--- config.mk ---
export PLATFORM = ihp-sg13g2
export DESIGN_NAME = baccarat_fsm
export DESIGN_NICKNAME = d
export VERILOG_FILES = /design/src/rtl/baccarat_pkg.sv /design/src/rtl/baccarat_fsm_banker_draw_rule.sv /design/src/rtl/baccarat_fsm.sv
export SDC_FILE = /design/constraint.sdc
export NUM_CORES = 1
export LEC_CHECK = 0
export BUFFER_PORTS_ARGS = -buffer_cell sg13g2_buf_2
export CAP_MARGIN = 30
export CORE_AREA = 24 24 87 90
export CTS_CLUSTER_DIAMETER = 80
export DETAILED_ROUTE_END_ITERATION = 16
export DIE_AREA = 0 0 111 114
export GPL_ROUTABILITY_DRIVEN = 0
export REMOVE_ABC_BUFFERS = 1
export SYNTH_ARGS = -nofsm -noshare
export SYNTH_HDL_FRONTEND = slang
export SYNTH_HIERARCHICAL = 1
export SYNTH_SLANG_ARGS = --single-unit
--- constraint.sdc ---
create_clock -name slow_clock -period 1 [get_ports slow_clock]
set_input_delay 0.2 -clock slow_clock [delete_from_list [all_inputs] [get_ports slow_clock]]
set_output_delay 0.2 -clock slow_clock [all_outputs]
set_load 0.1 [all_outputs]
--- src/rtl/baccarat_pkg.sv ---
// Shared types and rule constants for the baccarat controller and datapath.
// Optional build macro used by baccarat_fsm: ROUND_TALLY_EN.
package baccarat_pkg;

    typedef enum logic [3:0] {
        IDLE = 4'd0,
        P1   = 4'd1,
        D1   = 4'd2,
        P2   = 4'd3,
        D2   = 4'd4,
        CHK  = 4'd5,
        P3   = 4'd6,
        BCHK = 4'd7,
        D3   = 4'd8,
        DONE = 4'd9
    } state_t;

    localparam logic [3:0] NATURAL_MIN      = 4'd8;
    localparam logic [3:0] PLAYER_STAND_MIN = 4'd6;

    // Ten and the face cards (and the unused codes 0, 14, 15) score zero.
    function automatic logic [3:0] card_value(input logic [3:0] card);
        if (card >= 4'd1 && card <= 4'd9)
            return card;
        else
            return 4'd0;
    endfunction

endpackage

--- src/rtl/baccarat_fsm_banker_draw_rule.sv ---
// Banker third-card rule: decides whether the banker draws, given the
// banker's score and the game value of the player's third card.
import baccarat_pkg::*;

module banker_draw_rule (
    input  logic [3:0] dscore,
    input  logic [3:0] pcard3_value,
    output logic       draw
);

    always_comb begin
        draw = 1'b0;
        case (dscore)
            4'd0, 4'd1, 4'd2: draw = 1'b1;
            4'd3:             draw = (pcard3_value != 4'd8);
            4'd4:             draw = (pcard3_value >= 4'd2) && (pcard3_value <= 4'd7);
            4'd5:             draw = (pcard3_value >= 4'd4) && (pcard3_value <= 4'd7);
            4'd6:             draw = (pcard3_value >= 4'd6) && (pcard3_value <= 4'd7);
            default:          draw = 1'b0;
        endcase
    end

endmodule

--- src/rtl/baccarat_fsm.sv ---
// Moore sequencing controller for the baccarat datapath, one card per slow_clock.
// Optional build macro ROUND_TALLY_EN adds saturating win/loss/tie tallies.
import baccarat_pkg::*;

module baccarat_fsm (
    input  logic       slow_clock,
    input  logic       resetb,
    input  logic [3:0] pscore,
    input  logic [3:0] dscore,
    input  logic [3:0] pcard3,
`ifdef ROUND_TALLY_EN
    input  logic       tally_clr,
    output logic [7:0] player_wins,
    output logic [7:0] dealer_wins,
    output logic [7:0] ties,
`endif
    output logic       load_pcard1,
    output logic       load_pcard2,
    output logic       load_pcard3,
    output logic       load_dcard1,
    output logic       load_dcard2,
    output logic       load_dcard3,
    output logic       player_win_light,
    output logic       dealer_win_light
);

    state_t state;
    state_t next_state;
    logic   banker_draws;

    banker_draw_rule u_banker_draw_rule (
        .dscore       (dscore),
        .pcard3_value (card_value(pcard3)),
        .draw         (banker_draws)
    );

    always_ff @(posedge slow_clock) begin
        if (resetb)
            state <= IDLE;
        else
            state <= next_state;
    end

    always_comb begin
        next_state = IDLE;
        case (state)
            IDLE: next_state = P1;
            P1:   next_state = D1;
            D1:   next_state = P2;
            P2:   next_state = D2;
            D2:   next_state = CHK;
            CHK: begin
                if (pscore >= NATURAL_MIN || dscore >= NATURAL_MIN)
                    next_state = DONE;
                else if (pscore < PLAYER_STAND_MIN)
                    next_state = P3;
                else if (dscore < PLAYER_STAND_MIN)
                    next_state = D3;
                else
                    next_state = DONE;
            end
            P3:   next_state = BCHK;
            BCHK: next_state = banker_draws ? D3 : DONE;
            D3:   next_state = DONE;
            DONE: next_state = DONE;
            default: next_state = IDLE;
        endcase
    end

    // Strobes decode purely from state; lights only look at the scores in DONE.
    always_comb begin
        load_pcard1      = (state == P1);
        load_dcard1      = (state == D1);
        load_pcard2      = (state == P2);
        load_dcard2      = (state == D2);
        load_pcard3      = (state == P3);
        load_dcard3      = (state == D3);
        player_win_light = (state == DONE) && (pscore >= dscore);
        dealer_win_light = (state == DONE) && (dscore >= pscore);
    end

`ifdef ROUND_TALLY_EN
    logic in_done_q;

    always_ff @(posedge slow_clock) begin
        if (resetb)
            in_done_q <= 1'b0;
        else
            in_done_q <= (state == DONE);
    end

    // Count on the first DONE cycle, once the final card has reached the scores.
    always_ff @(posedge slow_clock) begin
        if (tally_clr) begin
            player_wins <= 8'd0;
            dealer_wins <= 8'd0;
            ties        <= 8'd0;
        end else if (state == DONE && !in_done_q) begin
            if (player_win_light && dealer_win_light) begin
                if (ties != 8'hFF) ties <= ties + 8'd1;
            end else if (player_win_light) begin
                if (player_wins != 8'hFF) player_wins <= player_wins + 8'd1;
            end else if (dealer_win_light) begin
                if (dealer_wins != 8'hFF) dealer_wins <= dealer_wins + 8'd1;
            end
        end
    end
`endif

endmodule

==> results.cfg, run 1 <==
[run_status]
outcome = complete, but fails checks
violations = setup timing

[timing]
fmax_mhz = 946
rsz0062_at_grt = yes
drv_fanout = 0
hold_viol = 0
hold_slack_ns = 0.201
clock_skew_ns = 0.00310
setup_viol = 4
fin_ws_ns = -0.0570
tightest_slew_ns = 0.175
max_slew_margin = 0.930
finalWorstPathRequiredPeriod_ns = 1.06
report.final.slew_viol_count = 0
period_share = 1.06

[layout]
fin_area_um2 = 1900
largest_register = state
layout-drive-gt1-share = 0.475
n_antenna_cell = 0
syn2layout_area_growth_pct = 104
post-route-util = 0.500
reg_top3 = state (4)
num-nets-final = 157
largest_register_ffs = 4

[yosys]
synth_comb_area_leader = simple AND/OR/NAND/NOR gates
synth_compound_area_frac = 0.210
synthMuxAreaShare = 0
synth_seq_cells = 4
synth_area_leaders = dfrbpq_1, o21ai_1, nor2b_1
synthCells = 82
yosys_warnings = 4
syn_area_per_cell_um2 = 11.4
synth.distinct_cells = 24
yosysTopAreaCell = dfrbpq_1
seq_area_frac_synth = 0.210
syn_area_um2 = 933
synth_xor_area_frac = 0
synth_top_area_frac = 0.210
synth_simple_gate_area_frac = 0.459

[placement]
io_buffers = 21
post_dp_cell_area_um2 = 1400
dpl_worst_slack_ns = -0.234
post-dp-hpwl_um = 2250

[pwr]
combPwrFrac = 0.460
pwr-share-seq = 0.377
max-vdd-ir-drop_mv = 1.98
pwr-share-clk = 0.163
switchingPower_uw = 191
p_per_area_nw_per_um2 = 332
p_int_uw = 440
switching_share = 0.303
total_leakage_power_uw = 0.140

[global_route]
grt_use_metal4 = 0
grt_pass1_vias = 710
gr-total-overflow = 0
grt_pass1_wl_um = 4590
grtUsageTotal = 0.0332
grt_use_metal3 = 0.0361
grt_max_degree = 8
grtUsagemetal2 = 0.107
antenna_found_initial = 0
grt-busiest-layer = Metal2

[die]
rows = 16
tap-cell-count = 0
dieArea_um2 = 12700
initial_core_util = 0.245
dieHeight_um = 114
core_um2 = 3800
io_pins = 22
die_w_um = 111

[worst_setup_path]
critPathCaptureType = output port
cp_data_arrival_time_ns = 0.86
cp_max_fo = 5
crit_type = register to output port
worstSetupStartpointType = register
required_ns = 0.80

[drt]
ant_nets = 0
drtIter0Drc = 91
drt-total-wl_um = 3130
routed_via_density = 5.38
vias = 758
routedWlPerCell_um = 22.2
drt-pass1-iter-count = 4
drc = 0

[clock_tree]
cts_num_sinks = 4
cts_root_buf = buf_2
clock_latency_ns = 0.14
cts_tree = built
clk_pin_slew_ns = 0.03
hold_buffers = 0
cts_buffers = 3
clockBufferDepth = 2
h-tree-depth = 1

[run]
maxCapViolations = 0

[min_path]
worstHoldPathType = primary input to register
stage by stage:
stage               total power [uW]  std cells  setup TNS [ns]
floorplan                        343         83           -3.33
global placement                 432        128          -0.307
finish                           632        141         -0.0907
CTS                              579        136         -0.0346
detailed placement               438        128          -0.387
global route                     665        141          -0.502
layer usage:
metal   vias to the layer above  wire (um)
Metal5                        -          0
Metal4                        0         94
Metal2                      342       2030
Metal1                      396          -
Metal3                       20       1010
synth_stat cells:
cell and n:
or4_1 1, nor4_1 1, nor3_2 2, or2_1 2
tiehi 1, o21ai_1 9, nand4_1 1, nand3b_1 1
nand2_1 8, inv_2 2, a22oi_1 1, nand2b_1 6
and2_2 1, nor3_1 7, nor2b_1 7, a21oi_1 5
a21oi_2 1, a221oi_1 3, nor2b_2 2, nor2_1 6
and2_1 1, buf_8 2, inv_1 8, dfrbpq_1 4
final timing paths:
check,slack (ns),from,depth (start not counted),end
setup / recovery,-0.06,state[3],4,load_dcard1
hold / removal,0.20,resetb,2,state[3]
setup reg to reg,0.09,state[1],5,state[0]
hold reg to reg,0.41,state[3],3,state[3]
critical path, cell delays in order, from the launching register on:
cell,delay [ns]
dfrbpq_2,0.19
buf_8,0.07
nand2b_1,0.16
nor3_2,0.16
buf_8,0.14
area by class of cell:
class	instances	area (um2)
Inverter	10	68.9
Multi-Input combinational cell	65	722
Tie cell	4	29.0
Sequential cell	4	201
Clock buffer	3	27.2
Timing Repair Buffer	55	851
Fill cell	224	1900
what timing repair did:
| item | in CTS | in global routing |
|---|---|---|
| gates resized for setup | 38 | 23 |
| setup endpoints to repair | 9 | 9 |
| pin swaps | 12 | 13 |
| setup buffers | 6 | 5 |
logic make-up after synthesis:
| family | Yosys count |
|---|---|
| other cells | 1 |
| simple gates | 46 |
| compound gates | 19 |
| buf+inv | 12 |
| flops | 4 |
layout by cell type, fill, tap and decap left out:
cell type / count
a21oi_1: 3
a21oi_2: 3
a221oi_1: 3
a22oi_1: 1
and2_1: 1
and2_2: 1
buf_1: 22
buf_16: 4
buf_2: 15
buf_8: 17
dfrbpq_1: 1
dfrbpq_2: 3
inv_1: 6
inv_2: 2
inv_4: 2
nand2_1: 5
nand2_2: 3
nand2b_1: 6
nand3b_1: 1
nand4_1: 1
nor2_1: 3
nor2_2: 3
nor2b_1: 4
nor2b_2: 5
nor3_1: 1
nor3_2: 8
nor4_2: 1
o21ai_1: 9
or2_1: 2
or4_1: 1
tiehi: 4
power groups by stage:
| stage | Sequential, uW | Clock [uW] | Combinational (uW) |
|---|---|---|---|
| final | 238 | 103 | 291 |
| after global routing | 239 | 116 | 309 |
| after CTS | 234 | 103 | 242 |
| after detailed placement | 235 | 0 | 203 |
| after global placement | 235 | 0 | 198 |
| after floorplan | 240 | 0 | 103 |
(Power assumes the default switching activity.)
==> run 2, diff against run 1 <==
==> constraint.sdc (replaced) <==
create_clock -name slow_clock -period 0.9 [get_ports slow_clock]
set_input_delay 0.18 -clock slow_clock [delete_from_list [all_inputs] [get_ports slow_clock]]
set_output_delay 0.18 -clock slow_clock [all_outputs]
set_load 0.1 [all_outputs]
==> run 2 against run 1 <==
The run still ends with setup timing unresolved; register-to-register slack got worse by 0.23 ns; critical path depth increased by 1; clock-buffer cell count unchanged; largest power group unchanged; highest routed layer unchanged.
==> results.cfg, run 2 (same netlist as run 1, synthesis figures left out) <==
[timing]
finalWorstPathRequiredPeriod_ns = 1.04
setup_viol = 9
report.final.slew_viol_count = 0
period_share = 1.15
drv_fanout = 0
fmax_mhz = 962
clock_skew_ns = 0.00760
fin_setup_tns_ns = -0.895
rsz0062_at_grt = yes
hold_slack_ns = 0.179
fin_ws_ns = -0.139
max_slew_margin = 0.928
hold_viol = 0
tightest_slew_ns = 0.182

[layout]
layout-drive-gt1-share = 0.487
num-nets-final = 172
fillers = 219
final_cell_mix = buf_1, buf_2, o21ai_1, buf_8
largest_register_ffs = 4
multi_input_area_um2 = 737
syn2layout_area_growth_pct = 121
final_common_cell = buf_1
reg_top3 = state (4)
seqCellArea_um2 = 203
n_antenna_cell = 0
largest_register = state

[drt]
ant_nets = 0
drtIter0Drc = 86
vias = 810
drt-total-wl_um = 3510
highest_layer = Metal4
routedWlPerCell_um = 22.5
routed_via_density = 5.19
drc = 0
wl_metal4_um = 185
drt-pass1-iter-count = 4
wl_metal2_um = 2220
wl_metal3_um = 1110

[pwr]
pwr-share-clk = 0.160
combPwrFrac = 0.479
p_int_uw = 506
p_per_area_nw_per_um2 = 354
pwr-share-seq = 0.361
switching_share = 0.306
max-vdd-ir-drop_mv = 3.09
total_leakage_power_uw = 0.132
total_power_uw = 730
switchingPower_uw = 223

[worst_setup_path]
r2r_start = state[1]
required_ns = 0.72
crit_chain = buf_8, nand2b_2, nor3_2, buf_2, buf_16
reg2reg_slack_ns = -0.14
worst-r2r-cell-count = 9
worstSetupStartpointType = register
cp_max_fo = 4
crit_type = register to output port
cp_data_arrival_time_ns = 0.86
r2r_end = state[0]
critPathCaptureType = output port
critPathMaxStageDelay_ns = 0.20
crit_slowest_cell = dfrbpq_2

[global_route]
grt_pass1_vias = 812
gr-total-overflow = 0
grt_pass1_wl_um = 5410
grtUsageTotal = 0.0395
antenna_found_initial = 0
grt_max_degree = 8

[die]
dieHeight_um = 114
die_w_um = 111
io_pins = 22
rows = 16
core_um2 = 3800
dieArea_um2 = 12700
tap-cell-count = 0
initial_core_util = 0.245

[clock_tree]
clockBufferDepth = 2
cts_root_buf = buf_2
cts_tree = built
h-tree-depth = 1
clk_pin_slew_ns = 0.03
cts_num_sinks = 4
clock_latency_ns = 0.14
cts_buffers = 3

[min_path]
min_path_cells = 2
hold_end = state[3]
worstHoldPathType = primary input to register
hp-start = resetb

[placement]
post-dp-hpwl_um = 2370
io_buffers = 21

[run_status]
violations = setup timing
outcome = complete, but fails checks

[run]
maxCapViolations = 0
-- run 2: power groups by stage --
stage,combinational [uW],sequential (uW),clock (uW)
floorplan,114,267,0
finish,349,263,117
detailed placement,261,259,0
global placement,255,259,0
CTS,332,264,121
global route,374,264,129
-- run 2: area by class of cell --
| cell class | instances | area share |
|---|---|---|
| tie cells | 4 | 0.0141 |
| repair buffers | 70 | 0.484 |
| clock buffers | 3 | 0.0132 |
| flip-flops and latches | 4 | 0.0985 |
| inverters | 10 | 0.0334 |
| multi-input cells | 65 | 0.357 |
-- run 2: what timing repair did --
item	in CTS	in global routing
pin swaps	16	7
setup endpoints to repair	9	10
setup buffers	16	2
hold buffers	0	0
resized for setup	42	7
-- run 2: through the flow --
step                      std cells  utilization  setup slack (ns)  cell area (um2)
final                           156        0.542            -0.139             2060
after global routing            156        0.542            -0.220             2060
after CTS                       154        0.529            -0.100             2010
after detailed placement        135        0.421            -0.405             1600
after global placement          135        0.421            -0.267             1600
after floorplan                  83            -            -0.675              907
-- run 2: how the worst max path moves through the flow --
stage          startpoint               end  slack [ns]
4_1_cts          state[3]       load_dcard1       -0.10
5_1_grt         pcard3[2]          state[0]       -0.22
3_5_place_dp    pcard3[3]          state[0]       -0.40
6_report         state[3]       load_dcard1       -0.14
2_1_floorplan    state[0]  player_win_light       -0.67
3_3_place_gp    pcard3[3]          state[0]       -0.27
-- run 2: critical path: cells and delay by family, from the launching register on --
family / cells / cell delay, ns
buf+inv: 3 / 0.29
simple gates: 2 / 0.23
flops: 1 / 0.20
-- run 2: per-layer routing --
layer | vias up | global-route usage
Metal5 | - | 0
Metal4 | 0 | 0.00154
Metal3 | 28 | 0.0418
Metal2 | 356 | 0.127
Metal1 | 426 | -
==> run 3, diff against run 2 <==
--- a/config.mk
+++ b/config.mk
@@ -5,6 +5,7 @@
 export SDC_FILE = /design/constraint.sdc
 export NUM_CORES = 1
 export LEC_CHECK = 0
+export ABC_AREA = 1
 export BUFFER_PORTS_ARGS = -buffer_cell sg13g2_buf_2
 export CAP_MARGIN = 30
 export CORE_AREA = 24 24 87 90
@@ -12,6 +13,7 @@
 export DETAILED_ROUTE_END_ITERATION = 16
 export DIE_AREA = 0 0 111 114
 export GPL_ROUTABILITY_DRIVEN = 0
+export MAX_ROUTING_LAYER = Metal4
 export REMOVE_ABC_BUFFERS = 1
 export SYNTH_ARGS = -nofsm -noshare
 export SYNTH_HDL_FRONTEND = slang
==> run 3 against run 2 <==
The flow still finishes with violations (setup timing); total power fell by 2.4%; hold slack improved by 0.16 ns; wire length down 11%; clock power is 8% lower; worst setup slack gained 0.012 ns; flip-flop and latch count unchanged; critical path depth shrank 1; clock-buffer cell count did not move; clock skew is 0.0051 ns lower; via count shrank 4.2%; critical path type unchanged; largest cell class unchanged.
==> results.cfg, run 3 <==
[run_status]
outcome = complete, but fails checks
violations = setup timing

[timing]
max_slew_margin = 0.888
fin_ws_ns = -0.127
hold_viol = 0
hold_slack_ns = 0.334
clock_skew_ns = 0.00248
fmax_mhz = 973
period_share = 1.14
finalWorstPathRequiredPeriod_ns = 1.03
fin_setup_tns_ns = -0.680
tightest_slew_ns = 0.281
setup_viol = 11
rsz0062_at_grt = yes
report.final.slew_viol_count = 0
drv_fanout = 0

[global_route]
grt_max_degree = 6
grtUsageTotal = 0.0492
gr-total-overflow = 0
grt_pass1_vias = 815
grt_pass1_wl_um = 4890
antenna_found_initial = 0

[worst_setup_path]
worst-path-stages = 4
crit_chain = buf_8, nor4_2, buf_2, buf_16
reg2reg_slack_ns = -0.05
cp_data_arrival_time_ns = 0.85
cp_max_fo = 3
crit_type = register to output port
worst-r2r-cell-count = 9
crit_family = buffers and inverters
worstSetupStartpointType = register
crit_slowest_cell = dfrbpq_2
crit_buf_inv = 3
required_ns = 0.72
critPathMaxStageDelay_ns = 0.20
critPathCaptureType = output port

[layout]
syn2layout_area_growth_pct = 103
seqCellArea_um2 = 203
num-nets-final = 179
final_common_cell = buf_1
stdcell_count = 163
largest_register_ffs = 4
layout-drive-gt1-share = 0.466
multi_input_area_um2 = 691
fillers = 234
reg_top3 = state (4)
largest_register = state
final_cell_mix = buf_1, buf_2, inv_1, nand2_1
n_antenna_cell = 0

[clock_tree]
clock_latency_ns = 0.14
clockBufferDepth = 2
cts_num_sinks = 4
cts_tree = built
cts_buffers = 3
h-tree-depth = 1
cts_root_buf = buf_2
clk_pin_slew_ns = 0.03

[drt]
wl_metal2_um = 1810
drtIter0Drc = 34
routedWlPerCell_um = 19.3
ant_nets = 0
wl_metal3_um = 1270
drc = 0
routed_via_density = 4.76
highest_layer = Metal4
drt-pass1-iter-count = 4
drt-total-wl_um = 3140
wl_metal4_um = 60
vias = 776

[yosys]
synthCells = 95
syn_area_per_cell_um2 = 10.4
yosys_warnings = 4
synth-main-ff-cell = dfrbpq_1
synth_seq_cells = 4
synth_area_leaders = dfrbpq_1, nand2_1, inv_1
synthMuxAreaShare = 0
syn_area_um2 = 983
synth_simple_gate_area_frac = 0.461
synth_xor_area_frac = 0.0443
seq_area_frac_synth = 0.199
synth_top_area_frac = 0.199
synth.distinct_cells = 21
synth_comb_area_leader = simple AND/OR/NAND/NOR gates
synth_compound_area_frac = 0.135
yosysTopAreaCell = dfrbpq_1
yosys-top-cells-count = inv_1, nand2_1, nor2_1

[min_path]
worstHoldPathType = primary input to register
min_path_cells = 4

[placement]
dpl_worst_slack_ns = -0.126
post-dp-hpwl_um = 2080
io_buffers = 21
dp_cells = 142

[die]
io_pins = 22
core_um2 = 3800
initial_core_util = 0.259
dieArea_um2 = 12700
rows = 16
dieHeight_um = 114
die_w_um = 111
tap-cell-count = 0

[pwr]
max-vdd-ir-drop_mv = 2.65
p_per_area_nw_per_um2 = 357
total_leakage_power_uw = 0.133
total_power_uw = 712

[run]
maxCapViolations = 0
run 3: timing repair:
action / CTS / global route
pin swaps: 7 / 4
setup buffers: 13 / 5
setup endpoints to repair: 8 / 12
hold buffers: 0 / 0
gates resized for setup: 30 / 9
endpoints found under the hold margin: 0 / 0
run 3: path summary, 6_finish.rpt:
path	startpoint	to
setup / recovery	state[3]	load_pcard2
hold / removal	resetb	state[3]
setup reg to reg	state[2]	state[1]
hold reg to reg	state[0]	state[3]
run 3: area by class of cell:
type / count / share of cell area
timing repair buffer: 62 / 0.435
multi-input combinational: 66 / 0.346
sequential: 4 / 0.102
inverter: 24 / 0.0891
tie: 4 / 0.0145
clock buffer: 3 / 0.0136
run 3: metal layers:
layer / vias to the layer above / track usage
Metal5: - / -
Metal4: 0 / 0
Metal3: 12 / 0.0492
Metal2: 335 / 0.0983
Metal1: 429 / -
run 3: per-stage QoR:
step / area, um2 / utilization
floorplan: 1010 / -
global placement: 1660 / 0.436
detailed placement: 1660 / 0.436
CTS: 1920 / 0.505
global route: 2000 / 0.525
finish: 2000 / 0.525
run 3: worst reg2reg max path: cells and delay by family (launching register included):
family | cells | stage delay [ns]
flops | 1 | 0.19
simple gates | 5 | 0.30
buf+inv | 4 | 0.32
run 3: kinds of logic after synthesis:
kind of cell	count (synthesis)
buffers and inverters	24
AND/OR/NAND/NOR	49
other	1
flip-flops	4
XOR/XNOR	3
AO/OA/AOI/OAI	14
run 3: power by group:
group / total (uW) / internal [uW] / switching [uW]
clock network: 108 / 64.9 / 42.9
logic: 338 / 158 / 180
registers: 266 / 258 / 7.49
total: 712 / 481 / 231
